$ cat src/rtl/countdown_ctrl_if.sv
// -----------------------------------------------------------------------------
// countdown_ctrl_if
// Bundles the button/tick/finish inputs and the preset/control/display outputs
// of the countdown timer sequencing controller.
//   master : drives tick, up, down, left, right, start, finish;
//            observes preset, load, go, cursor, blink_mask, alarm, state
//   slave  : the controller side (inputs/outputs reversed)
// -----------------------------------------------------------------------------
interface countdown_ctrl_if;
  logic        tick;
  logic        up;
  logic        down;
  logic        left;
  logic        right;
  logic        start;
  logic        finish;
  logic [15:0] preset;
  logic        load;
  logic        go;
  logic [1:0]  cursor;
  logic [3:0]  blink_mask;
  logic        alarm;
  logic [2:0]  state;

  modport master (
    output tick, up, down, left, right, start, finish,
    input  preset, load, go, cursor, blink_mask, alarm, state
  );

  modport slave (
    input  tick, up, down, left, right, start, finish,
    output preset, load, go, cursor, blink_mask, alarm, state
  );
endinterface

$ cat src/rtl/countdown_ctrl.sv
// -----------------------------------------------------------------------------
// countdown_ctrl
// Sequencing controller for the countdown timer. Turns debounced button levels
// into BCD MM:SS preset editing, a one-cycle load pulse, a count enable and
// alarm handling.
//
// Ports:
//   clk  : system clock, rising edge
//   rst  : asynchronous active-high reset
//   bus  : countdown_ctrl_if.slave
//          in : tick (1 Hz one-clk pulse), up/down/left/right/start levels,
//               finish (datapath reached 0000)
//          out: preset[15:0], load, go, cursor[1:0], blink_mask[3:0],
//               alarm, state[2:0] (IDLE=0 EDIT=1 RUN=2 PAUSE=3 ALARM=4)
//
// Optional build macro: AUTO_REPEAT_EN
//   When defined, holding up or down alone in EDIT repeats the step after
//   REPEAT_DELAY cycles and then every REPEAT_RATE cycles.
// -----------------------------------------------------------------------------
module countdown_ctrl #(
  parameter int unsigned ALARM_SECS   = 10,
  parameter int unsigned REPEAT_DELAY = 50000000,
  parameter int unsigned REPEAT_RATE  = 10000000
) (
  input  logic            clk,
  input  logic            rst,
  countdown_ctrl_if.slave bus
);

  typedef enum logic [2:0] {
    IDLE  = 3'd0,
    EDIT  = 3'd1,
    RUN   = 3'd2,
    PAUSE = 3'd3,
    ALARM = 3'd4
  } state_t;

  // Alarm counter holds 0 .. ALARM_SECS-1 ticks seen so far.
  localparam int unsigned ALARM_W = (ALARM_SECS > 1) ? $clog2(ALARM_SECS) : 1;

  // Button vector ordering: [0]=up [1]=down [2]=left [3]=right [4]=start
  logic [4:0]         btn_s;
  logic [4:0]         edge_s;
  logic [4:0]         prev_r;

  state_t             state_r, state_n;
  logic [15:0]        preset_r, preset_n;
  logic [1:0]         cursor_r, cursor_n;
  logic               load_r, load_n;
  logic               go_r, go_n;
  logic               alarm_r, alarm_n;
  logic [3:0]         blink_r, blink_n;
  logic [ALARM_W-1:0] alarm_cnt_r, alarm_cnt_n;

  logic               rep_up_s;
  logic               rep_dn_s;
  logic               up_step_s;
  logic               dn_step_s;
  logic [3:0]         cur_digit_s;
  logic [3:0]         cur_max_s;

  // Minutes/seconds tens digits (odd positions) run 0-5, units digits 0-9.
  function automatic logic [3:0] digit_max(input logic [1:0] pos);
    logic [3:0] m;
    if (pos[0]) begin
      m = 4'd5;
    end else begin
      m = 4'd9;
    end
    return m;
  endfunction

  // One wrapping BCD step up or down within 0..max.
  function automatic logic [3:0] digit_step(input logic [3:0] val,
                                            input logic [3:0] max,
                                            input logic       dir_up);
    logic [3:0] r;
    if (dir_up) begin
      if (val >= max) begin
        r = 4'd0;
      end else begin
        r = val + 4'd1;
      end
    end else begin
      if (val == 4'd0) begin
        r = max;
      end else begin
        r = val - 4'd1;
      end
    end
    return r;
  endfunction

  assign btn_s       = {bus.start, bus.right, bus.left, bus.down, bus.up};
  // Rising edge seen at this clock edge acts on the registers updated by it.
  assign edge_s      = btn_s & ~prev_r;
  assign cur_digit_s = preset_r[{cursor_r, 2'b00} +: 4];
  assign cur_max_s   = digit_max(cursor_r);

`ifdef AUTO_REPEAT_EN
  localparam int unsigned REP_W = $clog2(REPEAT_DELAY + 1);

  logic [REP_W-1:0] rep_cnt_r, rep_cnt_n;
  logic             rep_fire_s;

  // Repeat timer: counts cycles a single up/down stays held in EDIT; on
  // firing it is rewound so the next fire comes REPEAT_RATE cycles later.
  always_comb begin
    rep_cnt_n  = '0;
    rep_fire_s = 1'b0;
    if ((state_r == EDIT) && !edge_s[4] && !edge_s[0] && !edge_s[1] &&
        (bus.up ^ bus.down)) begin
      if (rep_cnt_r == REP_W'(REPEAT_DELAY - 32'd1)) begin
        rep_fire_s = 1'b1;
        rep_cnt_n  = REP_W'(REPEAT_DELAY - REPEAT_RATE);
      end else begin
        rep_cnt_n  = rep_cnt_r + REP_W'(1);
      end
    end else begin
      rep_cnt_n = '0;
    end
  end

  // Repeat timer register.
  always_ff @(posedge clk or posedge rst) begin
    if (rst) begin
      rep_cnt_r <= '0;
    end else begin
      rep_cnt_r <= rep_cnt_n;
    end
  end

  assign rep_up_s = rep_fire_s & bus.up;
  assign rep_dn_s = rep_fire_s & bus.down;
`else
  assign rep_up_s = 1'b0;
  assign rep_dn_s = 1'b0;
`endif

  assign up_step_s = edge_s[0] | rep_up_s;
  assign dn_step_s = edge_s[1] | rep_dn_s;

  // Next-state, preset/cursor editing and alarm tick counting.
  always_comb begin
    state_n     = state_r;
    preset_n    = preset_r;
    cursor_n    = cursor_r;
    load_n      = 1'b0;
    alarm_cnt_n = alarm_cnt_r;
    case (state_r)
      IDLE: begin
        if (edge_s[4]) begin
          if (preset_r != 16'h0000) begin
            state_n = RUN;
            load_n  = 1'b1;
          end else begin
            state_n = IDLE;
          end
        end else if (|edge_s[3:0]) begin
          // Entering EDIT swallows the edge; the digit is not touched.
          state_n = EDIT;
        end else begin
          state_n = IDLE;
        end
      end
      EDIT: begin
        if (edge_s[4]) begin
          if (preset_r != 16'h0000) begin
            state_n = RUN;
            load_n  = 1'b1;
          end else begin
            state_n = IDLE;
          end
        end else begin
          // Digit is edited at the old cursor before the cursor moves.
          if (up_step_s && !dn_step_s) begin
            preset_n[{cursor_r, 2'b00} +: 4] = digit_step(cur_digit_s, cur_max_s, 1'b1);
          end else if (dn_step_s && !up_step_s) begin
            preset_n[{cursor_r, 2'b00} +: 4] = digit_step(cur_digit_s, cur_max_s, 1'b0);
          end else begin
            preset_n = preset_r;
          end
          if (edge_s[2] && !edge_s[3]) begin
            cursor_n = cursor_r + 2'd1;
          end else if (edge_s[3] && !edge_s[2]) begin
            cursor_n = cursor_r - 2'd1;
          end else begin
            cursor_n = cursor_r;
          end
        end
      end
      RUN: begin
        // finish outranks a simultaneous start edge.
        if (bus.finish) begin
          state_n     = ALARM;
          alarm_cnt_n = '0;
        end else if (edge_s[4]) begin
          state_n = PAUSE;
        end else begin
          state_n = RUN;
        end
      end
      PAUSE: begin
        if (edge_s[4]) begin
          state_n = RUN;
        end else if (|edge_s[3:0]) begin
          state_n = EDIT;
        end else begin
          state_n = PAUSE;
        end
      end
      ALARM: begin
        if (|edge_s) begin
          state_n = IDLE;
        end else if (bus.tick) begin
          if (alarm_cnt_r == ALARM_W'(ALARM_SECS - 32'd1)) begin
            state_n = IDLE;
          end else begin
            alarm_cnt_n = alarm_cnt_r + ALARM_W'(1);
          end
        end else begin
          state_n = ALARM;
        end
      end
      default: begin
        state_n = IDLE;
      end
    endcase
  end

  // Output decode from the next state so the registered outputs track it.
  always_comb begin
    go_n    = (state_n == RUN);
    alarm_n = (state_n == ALARM);
    case (state_n)
      EDIT:    blink_n = 4'b0001 << cursor_n;
      ALARM:   blink_n = 4'b1111;
      default: blink_n = 4'b0000;
    endcase
  end

  // State, datapath control and display registers.
  always_ff @(posedge clk or posedge rst) begin
    if (rst) begin
      state_r     <= IDLE;
      preset_r    <= 16'h0000;
      cursor_r    <= 2'd0;
      load_r      <= 1'b0;
      go_r        <= 1'b0;
      alarm_r     <= 1'b0;
      blink_r     <= 4'b0000;
      alarm_cnt_r <= '0;
      prev_r      <= 5'b00000;
    end else begin
      state_r     <= state_n;
      preset_r    <= preset_n;
      cursor_r    <= cursor_n;
      load_r      <= load_n;
      go_r        <= go_n;
      alarm_r     <= alarm_n;
      blink_r     <= blink_n;
      alarm_cnt_r <= alarm_cnt_n;
      prev_r      <= btn_s;
    end
  end

  assign bus.preset     = preset_r;
  assign bus.load       = load_r;
  assign bus.go         = go_r;
  assign bus.cursor     = cursor_r;
  assign bus.blink_mask = blink_r;
  assign bus.alarm      = alarm_r;
  assign bus.state      = state_r;

endmodule

$ cat src/flat_wrapper.sv
// flat-port wrapper written by rule: the top's interface ports become plain ports
module countdown_ctrl_flat 
#(
  parameter int unsigned ALARM_SECS   = 10,
  parameter int unsigned REPEAT_DELAY = 50000000,
  parameter int unsigned REPEAT_RATE  = 10000000
)
  (clk, rst, bus_tick, bus_up, bus_down, bus_left, bus_right, bus_start, bus_finish, bus_preset, bus_load, bus_go, bus_cursor, bus_blink_mask, bus_alarm, bus_state);
  countdown_ctrl_if bus_i ();
  input  logic clk;
  input  logic rst;
  input wire logic [$bits(bus_i.tick)-1:0] bus_tick;
  input wire logic [$bits(bus_i.up)-1:0] bus_up;
  input wire logic [$bits(bus_i.down)-1:0] bus_down;
  input wire logic [$bits(bus_i.left)-1:0] bus_left;
  input wire logic [$bits(bus_i.right)-1:0] bus_right;
  input wire logic [$bits(bus_i.start)-1:0] bus_start;
  input wire logic [$bits(bus_i.finish)-1:0] bus_finish;
  output wire logic [$bits(bus_i.preset)-1:0] bus_preset;
  output wire logic [$bits(bus_i.load)-1:0] bus_load;
  output wire logic [$bits(bus_i.go)-1:0] bus_go;
  output wire logic [$bits(bus_i.cursor)-1:0] bus_cursor;
  output wire logic [$bits(bus_i.blink_mask)-1:0] bus_blink_mask;
  output wire logic [$bits(bus_i.alarm)-1:0] bus_alarm;
  output wire logic [$bits(bus_i.state)-1:0] bus_state;
  assign bus_i.tick = bus_tick;
  assign bus_i.up = bus_up;
  assign bus_i.down = bus_down;
  assign bus_i.left = bus_left;
  assign bus_i.right = bus_right;
  assign bus_i.start = bus_start;
  assign bus_i.finish = bus_finish;
  assign bus_preset = bus_i.preset;
  assign bus_load = bus_i.load;
  assign bus_go = bus_i.go;
  assign bus_cursor = bus_i.cursor;
  assign bus_blink_mask = bus_i.blink_mask;
  assign bus_alarm = bus_i.alarm;
  assign bus_state = bus_i.state;
  countdown_ctrl #(.ALARM_SECS(ALARM_SECS), .REPEAT_DELAY(REPEAT_DELAY), .REPEAT_RATE(REPEAT_RATE)) u_core (.clk(clk), .rst(rst), .bus(bus_i));
endmodule
$ cat config.mk
export PLATFORM = asap7
export DESIGN_NAME = countdown_ctrl_flat
export DESIGN_NICKNAME = d
export VERILOG_FILES = /design/src/rtl/countdown_ctrl_if.sv /design/src/rtl/countdown_ctrl.sv /design/src/flat_wrapper.sv
export SDC_FILE = /design/constraint.sdc
export NUM_CORES = 1
export LEC_CHECK = 0
export BUFFER_PORTS_ARGS = -buffer_cell BUFx2_ASAP7_75t_R
export CAP_MARGIN = 20
export CORE_MARGIN = 2.5
export CORE_UTILIZATION = 45
export CORNER = BC
export CTS_BUF_LIST = BUFx2_ASAP7_75t_R BUFx4_ASAP7_75t_R BUFx8_ASAP7_75t_R
export CTS_CLUSTER_DIAMETER = 20
export CTS_CLUSTER_SIZE = 8
export DETAILED_ROUTE_END_ITERATION = 7
export GPL_TIMING_DRIVEN = 0
export PLACE_DENSITY = 0.66
export SLEW_MARGIN = 20
export SYNTH_ARGS = -nofsm -noshare
export SYNTH_HDL_FRONTEND = slang
export SYNTH_SLANG_ARGS = --single-unit
$ cat constraint.sdc
# times in ps, capacitances in fF
create_clock -name clk -period 269 [get_ports clk]
set_input_delay 26.9 -clock clk [delete_from_list [all_inputs] [get_ports clk]]
set_output_delay 26.9 -clock clk [all_outputs]
set_load 2 [all_outputs]
======== After elaboration in Yosys (flattened, before gate mapping) ========
Cells that the tools add are included.
storage, ports and cells
  register bits ........................... 37
  word-level logic and storage cells ...... 93
cells by class
  add/subtract/negate cells ............... 6
  $lt $le $gt $ge ......................... 1
  eq/ne operators ......................... 12
  shift-type cells ........................ 5
  multiplexer cells ....................... 39
  bitwise gates (word level) .............. 3
  reductions and logical operators ........ 18
operators by type and width
  cell                                                                    count
  4-bit two-way mux                                                       14
  16-bit bitwise mux                                                      2
  16-bit two-way mux                                                      2
  4-bit by 6-bit variable part select with 16-bit output                  2
  3-bit two-way mux                                                       7
  4-bit case mux with 2 select lines                                      2
  16-bit nonzero test                                                     1
  4-bit by 6-bit variable shift with 16-bit output, first input constant  1
  16-bit by 5-bit variable part select with 4-bit output                  1
  3-bit case mux with 5 select lines                                      1
  2-bit two-way mux                                                       6
  3-bit by 2-bit equality test with 1-bit output, second input constant   3
  4-bit by 1-bit adder with 4-bit output, second input constant           2
  2-bit inequality test, second input constant                            4
  3-bit by 1-bit equality test with 1-bit output, second input constant   2
  3-bit equality test, second input constant                              2
  4-bit negation with 6-bit output                                        1
  5-bit AND                                                               1
  1-bit two-way mux                                                       5
  5-bit NOT                                                               1
  5-bit AND reduction                                                     1
  5-bit OR reduction                                                      1
  4-bit equality test, second input constant                              1
  4-bit greater-or-equal comparator                                       1
  13 further kinds                                                        20

======== Longest topological paths before layout ========
Gate-level depths: netlist of run 1.
  depth in word-level cells ............... 12
  gate-level depth with buffers ........... 8

======== Worst setup path before layout of run 1 ========
Ideal clock, no wire load.
  kind .................................... flip-flop to flip-flop
  start point ............................. reg u_core.cursor_r[0] (netlist: u_core.bus.cursor[0])
  end point ............................... reg u_core.preset_r[10] (netlist: u_core.bus.preset[10])
  arrival ................................. 204.5 ps
  data required time ...................... 254.3 ps
  setup slack ............................. 49.8 ps
  stages on the path, launching flop included .. 8
  path buffers ............................ 1
  clock period less this slack ............ 219.2 ps
  path through ............................ DFFASRHQNx1 > BUFx6f > NAND2x1 > OA211x2 > OR2x6 > OA211x2 > AOI211x1 > OA21x2
between the ends
  word-level cells in the longest chain between the ends .. 11
ends and longest elaborated chain
  element                                                                                  RTL line                                    source
  start: declaration                                                                       countdown_ctrl.sv:48                        logic [1:0] cursor_r, cursor_n;
  start signal: assignment                                                                 countdown_ctrl.sv:257                       cursor_r <= cursor_n;
  16-bit by 5-bit variable part select with 4-bit output                                   countdown_ctrl.sv:97                        assign cur_digit_s = preset_r[{cursor_r, 2'b00} +: 4];
  4-bit by 1-bit subtractor with 4-bit output / 4-bit logical NOT (equally long branches)  countdown_ctrl.sv:88, countdown_ctrl.sv:85
  4-bit two-way mux                                                                        countdown_ctrl.sv:85                        if (val == 4'd0) begin
  4-bit two-way mux                                                                        countdown_ctrl.sv:178                       end else if (dn_step_s && !up_step_s) begin
  4-bit two-way mux                                                                        countdown_ctrl.sv:176                       if (up_step_s && !dn_step_s) begin
  4-bit two-way mux                                                                        countdown_ctrl.sv:167                       if (edge_s[4]) begin
  4-bit two-way mux                                                                        countdown_ctrl.sv:150                       case (state_r)
  4-bit by 6-bit variable part select with 16-bit output                                   countdown_ctrl.sv:179                       preset_n[{cursor_r, 2'b00} +: 4] = digit_step(cur_digit_s, cur_max_s, 1'b0);
  16-bit bitwise mux                                                                       countdown_ctrl.sv:179
  16-bit two-way mux                                                                       countdown_ctrl.sv:178
  16-bit two-way mux (*)                                                                   countdown_ctrl.sv:176
  end signal: assignment                                                                   countdown_ctrl.sv:256                       preset_r <= preset_n;
  end: declaration                                                                         countdown_ctrl.sv:47                        logic [15:0] preset_r, preset_n;
Every way passes the cells marked *; elsewhere a longest branch is shown, timed or not. The select of a mux whose other input is x is not followed.
A chain may end at the register's enable or synchronous reset.

======== Worst setup path in the final report of run 1 ========
  start point ............................. reg u_core.cursor_r[0] (netlist: u_core.bus.cursor[0])
  end point ............................... reg u_core.preset_r[14] (netlist: u_core.bus.preset[14])
The elaborated chain is that of the path after synthesis.

==> results.yml, run 1 <==
outcome:
  status: "finished, final reports clean"
cells_and_area:
  finalNetCount: 355
  fin_util_pct: 56.6
  area_growth_pct: 22.0
  drive_gt1_share_pct: 39.5
  final_common_cell: "BUFx2"
  final_cell_mix: "BUFx2 (62), INVx1 (36), DFFASRHQNx1 (36), TIEHIx1 (36), NAND2x1 (35)"
  diodes: 0
setup_path:
  cp_max_fo: 10
  worstSetupStartpointType: "flop"
  ff2ff_setup_slack_ps: 21
  critPathRequiredTime_ps: 296
  critical_path_arrival_ps: 275
  timing.rr.start: "u_core.bus.cursor[0]"
  reg2regPathDepth: 7
  criticalPathCategory: "flop to flop"
  crit_path_start: "u_core.bus.cursor[0]"
  r2r_end: "u_core.bus.preset[14]"
  end_kind: "flop"
power_and_ir_drop:
  seqPwrFrac_pct: 29.6
  ir_drop_mv: 7.12
  clkPwrFrac_pct: 7.7
  switchingPower_w: 0.000630
  p_leak_nw: 22.1
  p_comb_share_pct: 62.7
  switching_share_pct: 45.7
  p_int_w: 0.000748
  p_per_area_nw_per_um2: 32000
logic_synthesis:
  synth_compound_area_share_pct: 24.6
  netlist_instances: 255
  synth_adder_area_share_pct: 0
  synth_flop_cell: "DFFASRHQNx1"
  yosysWarningCount: 1
  synthXorXnorAreaFrac_pct: 1.82
  synth_area_um2: 35.3
  ys_ff_latch: 36
  async_flop_share_pct: 100
  synth_comb_area_leader: "simple AND/OR/NAND/NOR gates"
  synth-simple-area-share_pct: 25.9
  syn_avg_cell_area_um2: 0.138
  yosysSeqAreaShare_pct: 38.7
  synth_cell_type_count: 32
clocking:
  post_cts_resized: 0
  clkLatencyLatePin_ps: 40
  holdBufCountCts: 10
  path_clk_slew_ps: 29
  cts_buffers: 5
  cts_root_buf: "BUFx2"
  htree_levels: 2
  postCtsSetupRepairBufs: 0
  cts_tree: "built"
  cts.sinks: 36
  cts_max_path_buffers: 2
grt:
  grt_pass1_vias: 2399
  grt_start_max_net_pins: 37
  grt-ovfl-total: 0
  track_usage_pct: 4.68
  grt_pass1_wl_um: 1180
sta:
  rsz0062_at_grt: "no"
  hold_viol: 0
  clock_skew_ps: 4.18
  timing.final.crit_share_pct: 92.2
  drv_slew: 0
  setup_viol: 0
  holdWs_ps: 5.61
  fin_crit_ps: 248
  max_clock_freq_mhz: 4030
  max_slew_margin_pct: 79.7
  worstMarginPinSlew_ps: 65.1
  fin_setup_tns_ps: 0
drt:
  first_iter_violations: 37
  via_per_inst: 6.21
  drc: 0
  postRouteAntennaNets: 0
  num_vias: 2554
  wl_per_cell_um: 1.83
  routed_wl_um: 753
  first_pass_iters: 3
die:
  die_h_um: 13.9
  dieArea_um2: 192
  core_area_um2: 76.0
  ios: 37
  row_count: 32
  die_x_um: 13.9
  start_util_pct: 46.4
placed_design:
  numPortBuffers: 36
  dpl.hpwl_um: 586
  globalplace.congestion: 0.522
hold_path:
  hold_class: "input port to asynchronous set/reset pin"
job:
  drv_cap: 0
## flip-flops by register name (all words and copies together), names as in the netlist
name / cells
u_core.bus.load: 1
u_core.bus.preset: 16
u_core.bus.state: 2
u_core.bus.cursor: 2
u_core.bus.go: 1
u_core.alarm_cnt_r: 4
u_core.prev_r: 5
u_core.bus.alarm: 1
u_core.bus.blink_mask: 4
## power by group through the flow
stage	Clock (W)	Sequential [W]	Combinational [W]
after floorplan	0	0.000397	0.000713
after global placement	0	0.000414	0.000859
after detailed placement	0	0.000415	0.000861
after CTS	0.000107	0.000409	0.000867
after global routing	0.000113	0.000414	0.000908
final	0.000106	0.000408	0.000864
## kinds of logic after synthesis
logic type | Yosys count
xor+xnor | 4
compound gates | 67
simple gates | 96
other cells | 1
buf+inv | 51
flops | 36
## cells in the mapped netlist, types with 2 or more instances
| master | count | area, um2 |
|---|---|---|
| OR4x1 | 9 | 0.919 |
| OR2x2 | 7 | 0.612 |
| AO21x1 | 10 | 0.875 |
| NOR2x1 | 4 | 0.350 |
| BUFx12f | 2 | 0.525 |
| AOI221x1 | 2 | 0.408 |
| AND4x1 | 6 | 0.612 |
| AO211x2 | 6 | 1.40 |
| AND3x1 | 7 | 0.612 |
| OA21x2 | 20 | 2.04 |
| OA211x2 | 8 | 0.933 |
| AO21x2 | 4 | 0.408 |
| OAI21x1 | 2 | 0.233 |
| AO32x1 | 3 | 0.350 |
| AOI22x1 | 2 | 0.292 |
| AND5x1 | 3 | 0.350 |
| DFFASRHQNx1 | 36 | 13.6 |
| INVx1 | 36 | 1.57 |
| AND2x2 | 13 | 1.14 |
| NAND2x1 | 35 | 3.06 |
| BUFx2 | 10 | 0.729 |
| XNOR2x2 | 4 | 0.642 |
| AOI211x1 | 10 | 1.75 |
| OR3x1 | 8 | 0.700 |
## area by class of cell
| class | instances | area (um2) |
|---|---|---|
| plain buffers | 13 | 1.40 |
| clock buffers | 5 | 0.365 |
| clock inverters | 3 | 0.219 |
| fillers | 457 | 33.0 |
| inverters | 38 | 1.74 |
| multi-input cells | 167 | 18.5 |
| flip-flops and latches | 36 | 13.6 |
| well taps | 64 | 1.87 |
| tie cells | 36 | 1.57 |
| repair buffers | 49 | 3.78 |
## stage by stage
step | area (um2) | setup WS [ps] | std cells | total power [W]
after floorplan | 36.8 | 49.8 | 290 | 0.00111
after global placement | 41.3 | 26.9 | 390 | 0.00127
after detailed placement | 41.3 | 27.3 | 390 | 0.00128
after CTS | 42.6 | 22.4 | 408 | 0.00138
after global routing | 43.0 | 13.1 | 411 | 0.00143
final | 43.0 | 21.0 | 411 | 0.00138
## routing by layer
layer  wire length [um]  global-route usage [%]  share of wire [%]
M4                   64                    1.91                8.5
M2                  278                    9.47                 37
M7                    0                       0                  0
M5                   17                    1.08                2.3
M6                    0                       0                  0
M3                  392                    10.1                 52
## critical path, stage by stage, from the launching register on
cell and delay [ps]:
DFFASRHQNx1 69, INVx4 16, BUFx12f 17, AO211x2 28, AOI221x1 24, OR3x1 26, AOI211x1 25, OA21x2 24
## worst max path at each step
stage / to / slack [ps] / cells after the start
2_1_floorplan: u_core.bus.preset[10] / 50 / 7
3_3_place_gp: u_core.bus.preset[14] / 27 / 7
3_5_place_dp: u_core.bus.preset[14] / 27 / 7
4_1_cts: u_core.bus.preset[14] / 22 / 7
5_1_grt: u_core.bus.preset[14] / 13 / 7
6_report: u_core.bus.preset[14] / 21 / 7
(Power assumes the default switching activity.)
==> inputs of run 2 (changes only) <==
ABC_AREA = 1   (was unset)
==> results.yml, run 2 <==
outcome:
  status: "finished, final reports clean"
sta:
  max_clock_freq_mhz: 4050
  clock_skew_ps: 4.65
  fin_setup_tns_ps: 0
  worst_slack_ps: 22.1
  drv_slew: 0
  rsz0062_at_grt: "no"
  max_slew_margin_pct: 77.8
  setup_viol: 0
  timing.final.crit_share_pct: 91.8
  worstMarginPinSlew_ps: 71.0
  hold_viol: 0
  fin_crit_ps: 247
die:
  start_util_pct: 47.1
  row_count: 32
  ios: 37
  core_area_um2: 77.0
  dieArea_um2: 195
  die_x_um: 14.0
  die_h_um: 14.0
logic_synthesis:
  synth_common_cells: "INVx1 (54), NAND2x1 (47), OAI21x1 (40)"
  yosysSeqAreaShare_pct: 37.6
  yosysTopAreaCell: "DFFASRHQNx1"
  yosysWarningCount: 1
  ys_ff_latch: 36
  synth_area_leaders: "DFFASRHQNx1 (38%), OAI21x1 (13%), NAND2x1 (11%)"
  yosysMostFrequentCell: "INVx1"
  async_flop_share_pct: 100
  synth_top_area_share_pct: 37.6
  synth_cell_type_count: 27
  syn_avg_cell_area_um2: 0.125
  netlist_instances: 289
  synth_area_um2: 36.3
  synth_flop_cell: "DFFASRHQNx1"
setup_path:
  worstSetupStartpointType: "flop"
  crit_buf_inv: 2
  cp.depth: 9
  slowest_delay_ps: 50
  criticalPathCategory: "flop to flop"
  cp_max_fo: 10
  end_kind: "flop"
  path_delay_family: "compound AO/OA/AOI/OAI gates"
  path_cells: "BUFx4f -> NOR2x1 -> INVx1 -> OAI22x1 -> NOR2x2 -> AOI21x1 -> OAI21x1 -> NAND2x1 -> OAI21x1"
  critical_path_arrival_ps: 272
  cp_slowest_cell: "DFFASRHQNx1"
  reg2regPathDepth: 9
  timing.rr.start: "u_core.bus.cursor[1]"
  critPathCapture: "u_core.bus.preset[11]"
  ff2ff_setup_slack_ps: 22
  crit_path_frequent_cell: "OAI21x1"
  crit_path_start: "u_core.bus.cursor[1]"
  critPathRequiredTime_ps: 294
  r2r_end: "u_core.bus.preset[11]"
grt:
  grt_start_max_net_pins: 37
  grt_pass1_vias: 2455
  track_usage_pct: 4.83
  grt-ovfl-total: 0
  grt_pass1_wl_um: 1220
power_and_ir_drop:
  p_per_area_nw_per_um2: 32500
  ir_drop_mv: 7.33
  p_leak_nw: 21.5
drt:
  num_vias: 2596
  wl_m4_um: 75
  drc: 0
  m2Wirelength_um: 298
  via_per_inst: 5.83
  first_iter_violations: 48
  postRouteAntennaNets: 0
  first_pass_iters: 2
  wl_per_cell_um: 1.68
  routed_wl_um: 749
  dr_wl_m3_um: 352
hold_path:
  hold_class: "input port to flop"
clocking:
  cts.sinks: 36
  cts_tree: "built"
  cts_root_buf: "BUFx2"
  htree_levels: 2
  cts_buffers: 5
  clkLatencyLatePin_ps: 40
  cts_max_path_buffers: 2
  path_clk_slew_ps: 27
  post_cts_resized: 0
job:
  drv_cap: 0
cells_and_area:
  drive_gt1_share_pct: 24.1
  largest_reg_flops: 16
  diodes: 0
  final_common_cell: "BUFx2"
  final_cell_mix: "BUFx2 (56), INVx1 (54), NAND2x1 (47)"
  area_growth_pct: 21.7
  finalNetCount: 389
placed_design:
  globalplace.congestion: 0.538
  numPortBuffers: 36
  dpl_worst_slack_ps: 31.0
  dpl.hpwl_um: 604
run 2: cell count changes in the layout (fill, tap and decap cells not counted), moves of 12 or more:
cell,previous run,this run
AOI21x1,0,12
INVx1,36,54
NAND2x1,35,47
NOR2x1,4,25
OA21x2,20,6
OAI21x1,2,40
run 2: worst reg2reg max path: cells and delay by family, from the launching register on:
kind            cells  stage delay, ps
compound gates      4              75
buf+inv             2              44
flops               1              50
simple gates        3              65
run 2: worst min path at each step:
stage,depth (start not counted),to,startpoint
after floorplan,0,u_core.prev_r[0],bus_up
after global placement,1,u_core.prev_r[4],bus_start
after detailed placement,1,u_core.prev_r[4],bus_start
after CTS,3,u_core.prev_r[4],bus_start
after global routing,3,u_core.prev_r[4],bus_start
final,3,u_core.prev_r[4],bus_start
run 2: power breakdown:
group          leakage [nW]  switching (W)  total (W)  internal (W)
clock                 0.478      0.0000701   0.000119     0.0000488
sequential             4.05      0.0000827   0.000372      0.000289
combinational          17.0       0.000599   0.000942      0.000343
run 2: routing by layer:
metal / part of all wire [%] / GRT usage [%]
M2: 40 / 10.8
M6: 0 / 0
M7: 0 / 0
M3: 47 / 9.04
M5: 3.1 / 1.26
M4: 10 / 2.47
run 2: timing repair:
action / CTS / global route
setup buffers: 0 / 0
endpoints found under the hold margin: 5 / 8
hold buffers: 10 / 1
run 2: kinds of logic (layout without fill, tap and decap cells):
| logic type | count (synthesis) | count (layout) | share of synthesized area (%) |
|---|---|---|---|
| other | 1 | 36 | 0.121 |
| and+or+nand+nor | 110 | 110 | 28.8 |
| DFF | 36 | 36 | 37.6 |
| xor gates and xnor gates | 4 | 4 | 1.77 |
| buffers and inverters | 65 | 122 | 9.17 |
| AOI/OAI and AO/OA | 73 | 73 | 22.5 |
run 2: layout make-up:
cell class	count	area (um2)
plain buffers	8	0.773
clock buffers	7	0.612
clock inverters	1	0.0875
fillers	460	32.8
inverters	57	2.55
multi-input cells	187	19.2
flip-flops and latches	36	13.6
well taps	64	1.87
tie cells	36	1.57
repair buffers	49	3.78
run 2: stage by stage:
step / total power [W] / hold WS (ps) / util [%] / std cells / instance area [um2]
CTS: 0.00144 / 7.78 / 56.8 / 442 / 43.7
finish: 0.00143 / 8.17 / 57.3 / 445 / 44.1
floorplan: 0.00116 / 16.9 / - / 324 / 37.8
global placement: 0.00132 / 29.4 / 54.9 / 424 / 42.3
detailed placement: 0.00132 / 29.6 / 54.9 / 424 / 42.3
global route: 0.00150 / 5.54 / 57.3 / 445 / 44.1
==> inputs of run 3 (changes only) <==
CORE_UTILIZATION = 60   (was 45)
PLACE_DENSITY = 0.84   (was 0.66)
==> results.yml, run 3 (same netlist as run 2, synthesis figures left out) <==
hold_path:
  hold_class: "input port to asynchronous set/reset pin"
clocking:
  cts_tree: "built"
  cts_root_buf: "BUFx2"
  post_cts_resized: 0
  cts.sinks: 36
  htree_levels: 2
  cts_max_path_buffers: 2
  cts_buffers: 5
  path_clk_slew_ps: 25
  clkLatencyLatePin_ps: 39
setup_path:
  path_cells: "BUFx4f -> NOR2x1 -> INVx1 -> OAI22x1 -> NOR2x2 -> AOI21x1 -> OAI21x1 -> NAND2x1 -> OAI21x1"
  critical_path_arrival_ps: 272
  worstSetupStartpointType: "flop"
  slowest_delay_ps: 50
  critPathRequiredTime_ps: 295
  cp_slowest_cell: "DFFASRHQNx1"
  end_kind: "flop"
  criticalPathCategory: "flop to flop"
  crit_path_frequent_cell: "OAI21x1"
  cp_max_fo: 10
die:
  die_x_um: 12.8
  ios: 37
  die_h_um: 12.8
  dieArea_um2: 163
  row_count: 28
  start_util_pct: 62.1
  core_area_um2: 58.4
drt:
  m2Wirelength_um: 259
  first_pass_iters: 2
  postRouteAntennaNets: 0
  dr_wl_m3_um: 330
  drc: 0
  routed_wl_um: 695
  wl_per_cell_um: 1.59
  via_per_inst: 5.88
  first_iter_violations: 77
  wl_m4_um: 81
  num_vias: 2577
sta:
  clock_skew_ps: 3.91
  setup_viol: 0
  fin_setup_tns_ps: 0
  drv_slew: 0
  hold_viol: 0
  fin_crit_ps: 246
  timing.final.crit_share_pct: 91.4
  max_clock_freq_mhz: 4070
  rsz0062_at_grt: "no"
  max_slew_margin_pct: 82.5
  worstMarginPinSlew_ps: 56.1
outcome:
  status: "finished, final reports clean"
grt:
  busiest_layer: "M2"
  grt_start_max_net_pins: 37
  grt_pass1_wl_um: 1120
  grt_pass1_vias: 2343
  track_usage_pct: 5.22
  grt_use_m3_pct: 9.92
  grt_use_m2_pct: 12.1
  m4_usage_pct: 2.15
  grt-ovfl-total: 0
power_and_ir_drop:
  p_comb_share_pct: 65.8
  seqPwrFrac_pct: 26.0
  switching_share_pct: 52.2
  ir_drop_mv: 7.08
  p_per_area_nw_per_um2: 32400
  switchingPower_w: 0.000746
  clkPwrFrac_pct: 8.3
  p_int_w: 0.000682
  p_leak_nw: 21.7
placed_design:
  dpl.hpwl_um: 561
  numPortBuffers: 36
  globalplace.congestion: 0.532
cells_and_area:
  drive_gt1_share_pct: 24.3
  diodes: 0
  final_common_cell: "BUFx2"
  largest_reg_flops: 16
  n_fill_cell: 309
  fin_util_pct: 75.5
  finalNetCount: 390
  final_cell_mix: "BUFx2 (57), INVx1 (54), NAND2x1 (47)"
  area_growth_pct: 21.6
job:
  drv_cap: 0
[run 3: cell types whose count changed in the layout (fill, tap and decap cells not counted)]
cell	change
BUFx12	+2
BUFx2	+1
BUFx10	-1
BUFx6f	-1
[run 3: critical path: cells and delay by family, from the launching register on]
family / cells / cell delay [ps]
simple gates: 3 / 60
buf+inv: 2 / 44
flops: 1 / 50
compound gates: 4 / 74
[run 3: routing by layer]
layer  share of wire (%)  vias up
M7                     0        -
M6                     0        0
M5                   3.3        0
M4                    12       26
M3                    47      144
M2                    37     1352
M1                     -     1055
[run 3: per-stage QoR]
step	setup slack, ps	power [W]	instance area (um2)	hold slack, ps	instances
CTS	25.4	0.00143	43.5	9.87	434
finish	23.1	0.00143	44.1	8.48	438
global route	16.0	0.00148	44.1	7.28	438
detailed placement	29.6	0.00131	42.0	29.6	416
global placement	31.4	0.00131	42.0	29.5	416
floorplan	49.5	0.00116	37.8	16.9	324
[run 3: worst paths after layout]
kind                                          to  cells after the start             startpoint  slack, ps
setup / recovery           u_core.bus.preset[11]                      9   u_core.bus.cursor[1]         23
hold / removal               u_core.bus.state[1]                      4                    rst          8
setup reg to reg           u_core.bus.preset[11]                      9   u_core.bus.cursor[1]         23
hold reg to reg            u_core.alarm_cnt_r[2]                      1  u_core.alarm_cnt_r[2]         42
max in group asynchronous   u_core.bus.preset[1]                      6                    rst        193
min in group clk                u_core.prev_r[3]                      3              bus_right         11
[run 3: what timing repair did]
item	4_1_cts	5_1_grt
setup buffers	0	0
hold buffers	10	2
hold endpoints to repair	5	2
[run 3: final cells by class]
class                           count  area [um2]  area share, %
Multi-Input combinational cell    187        19.2           43.7
Sequential cell                    36        13.6           31.0
Timing Repair Buffer               50        3.97           8.99
Inverter                           57        2.55           5.79
Tap cell                           56        1.63           3.70
Tie cell                           36        1.57           3.57
Buffer                              8       0.773           1.75
Clock buffer                        7       0.612           1.39
Clock inverter                      1      0.0875          0.198
[run 3: power groups by stage]
stage               clock [W]  sequential, W  combinational, W
finish               0.000118       0.000371          0.000940
CTS                  0.000119       0.000371          0.000943
global route         0.000123       0.000376          0.000985
floorplan                   0       0.000364          0.000792
global placement            0       0.000376          0.000931
detailed placement          0       0.000377          0.000937
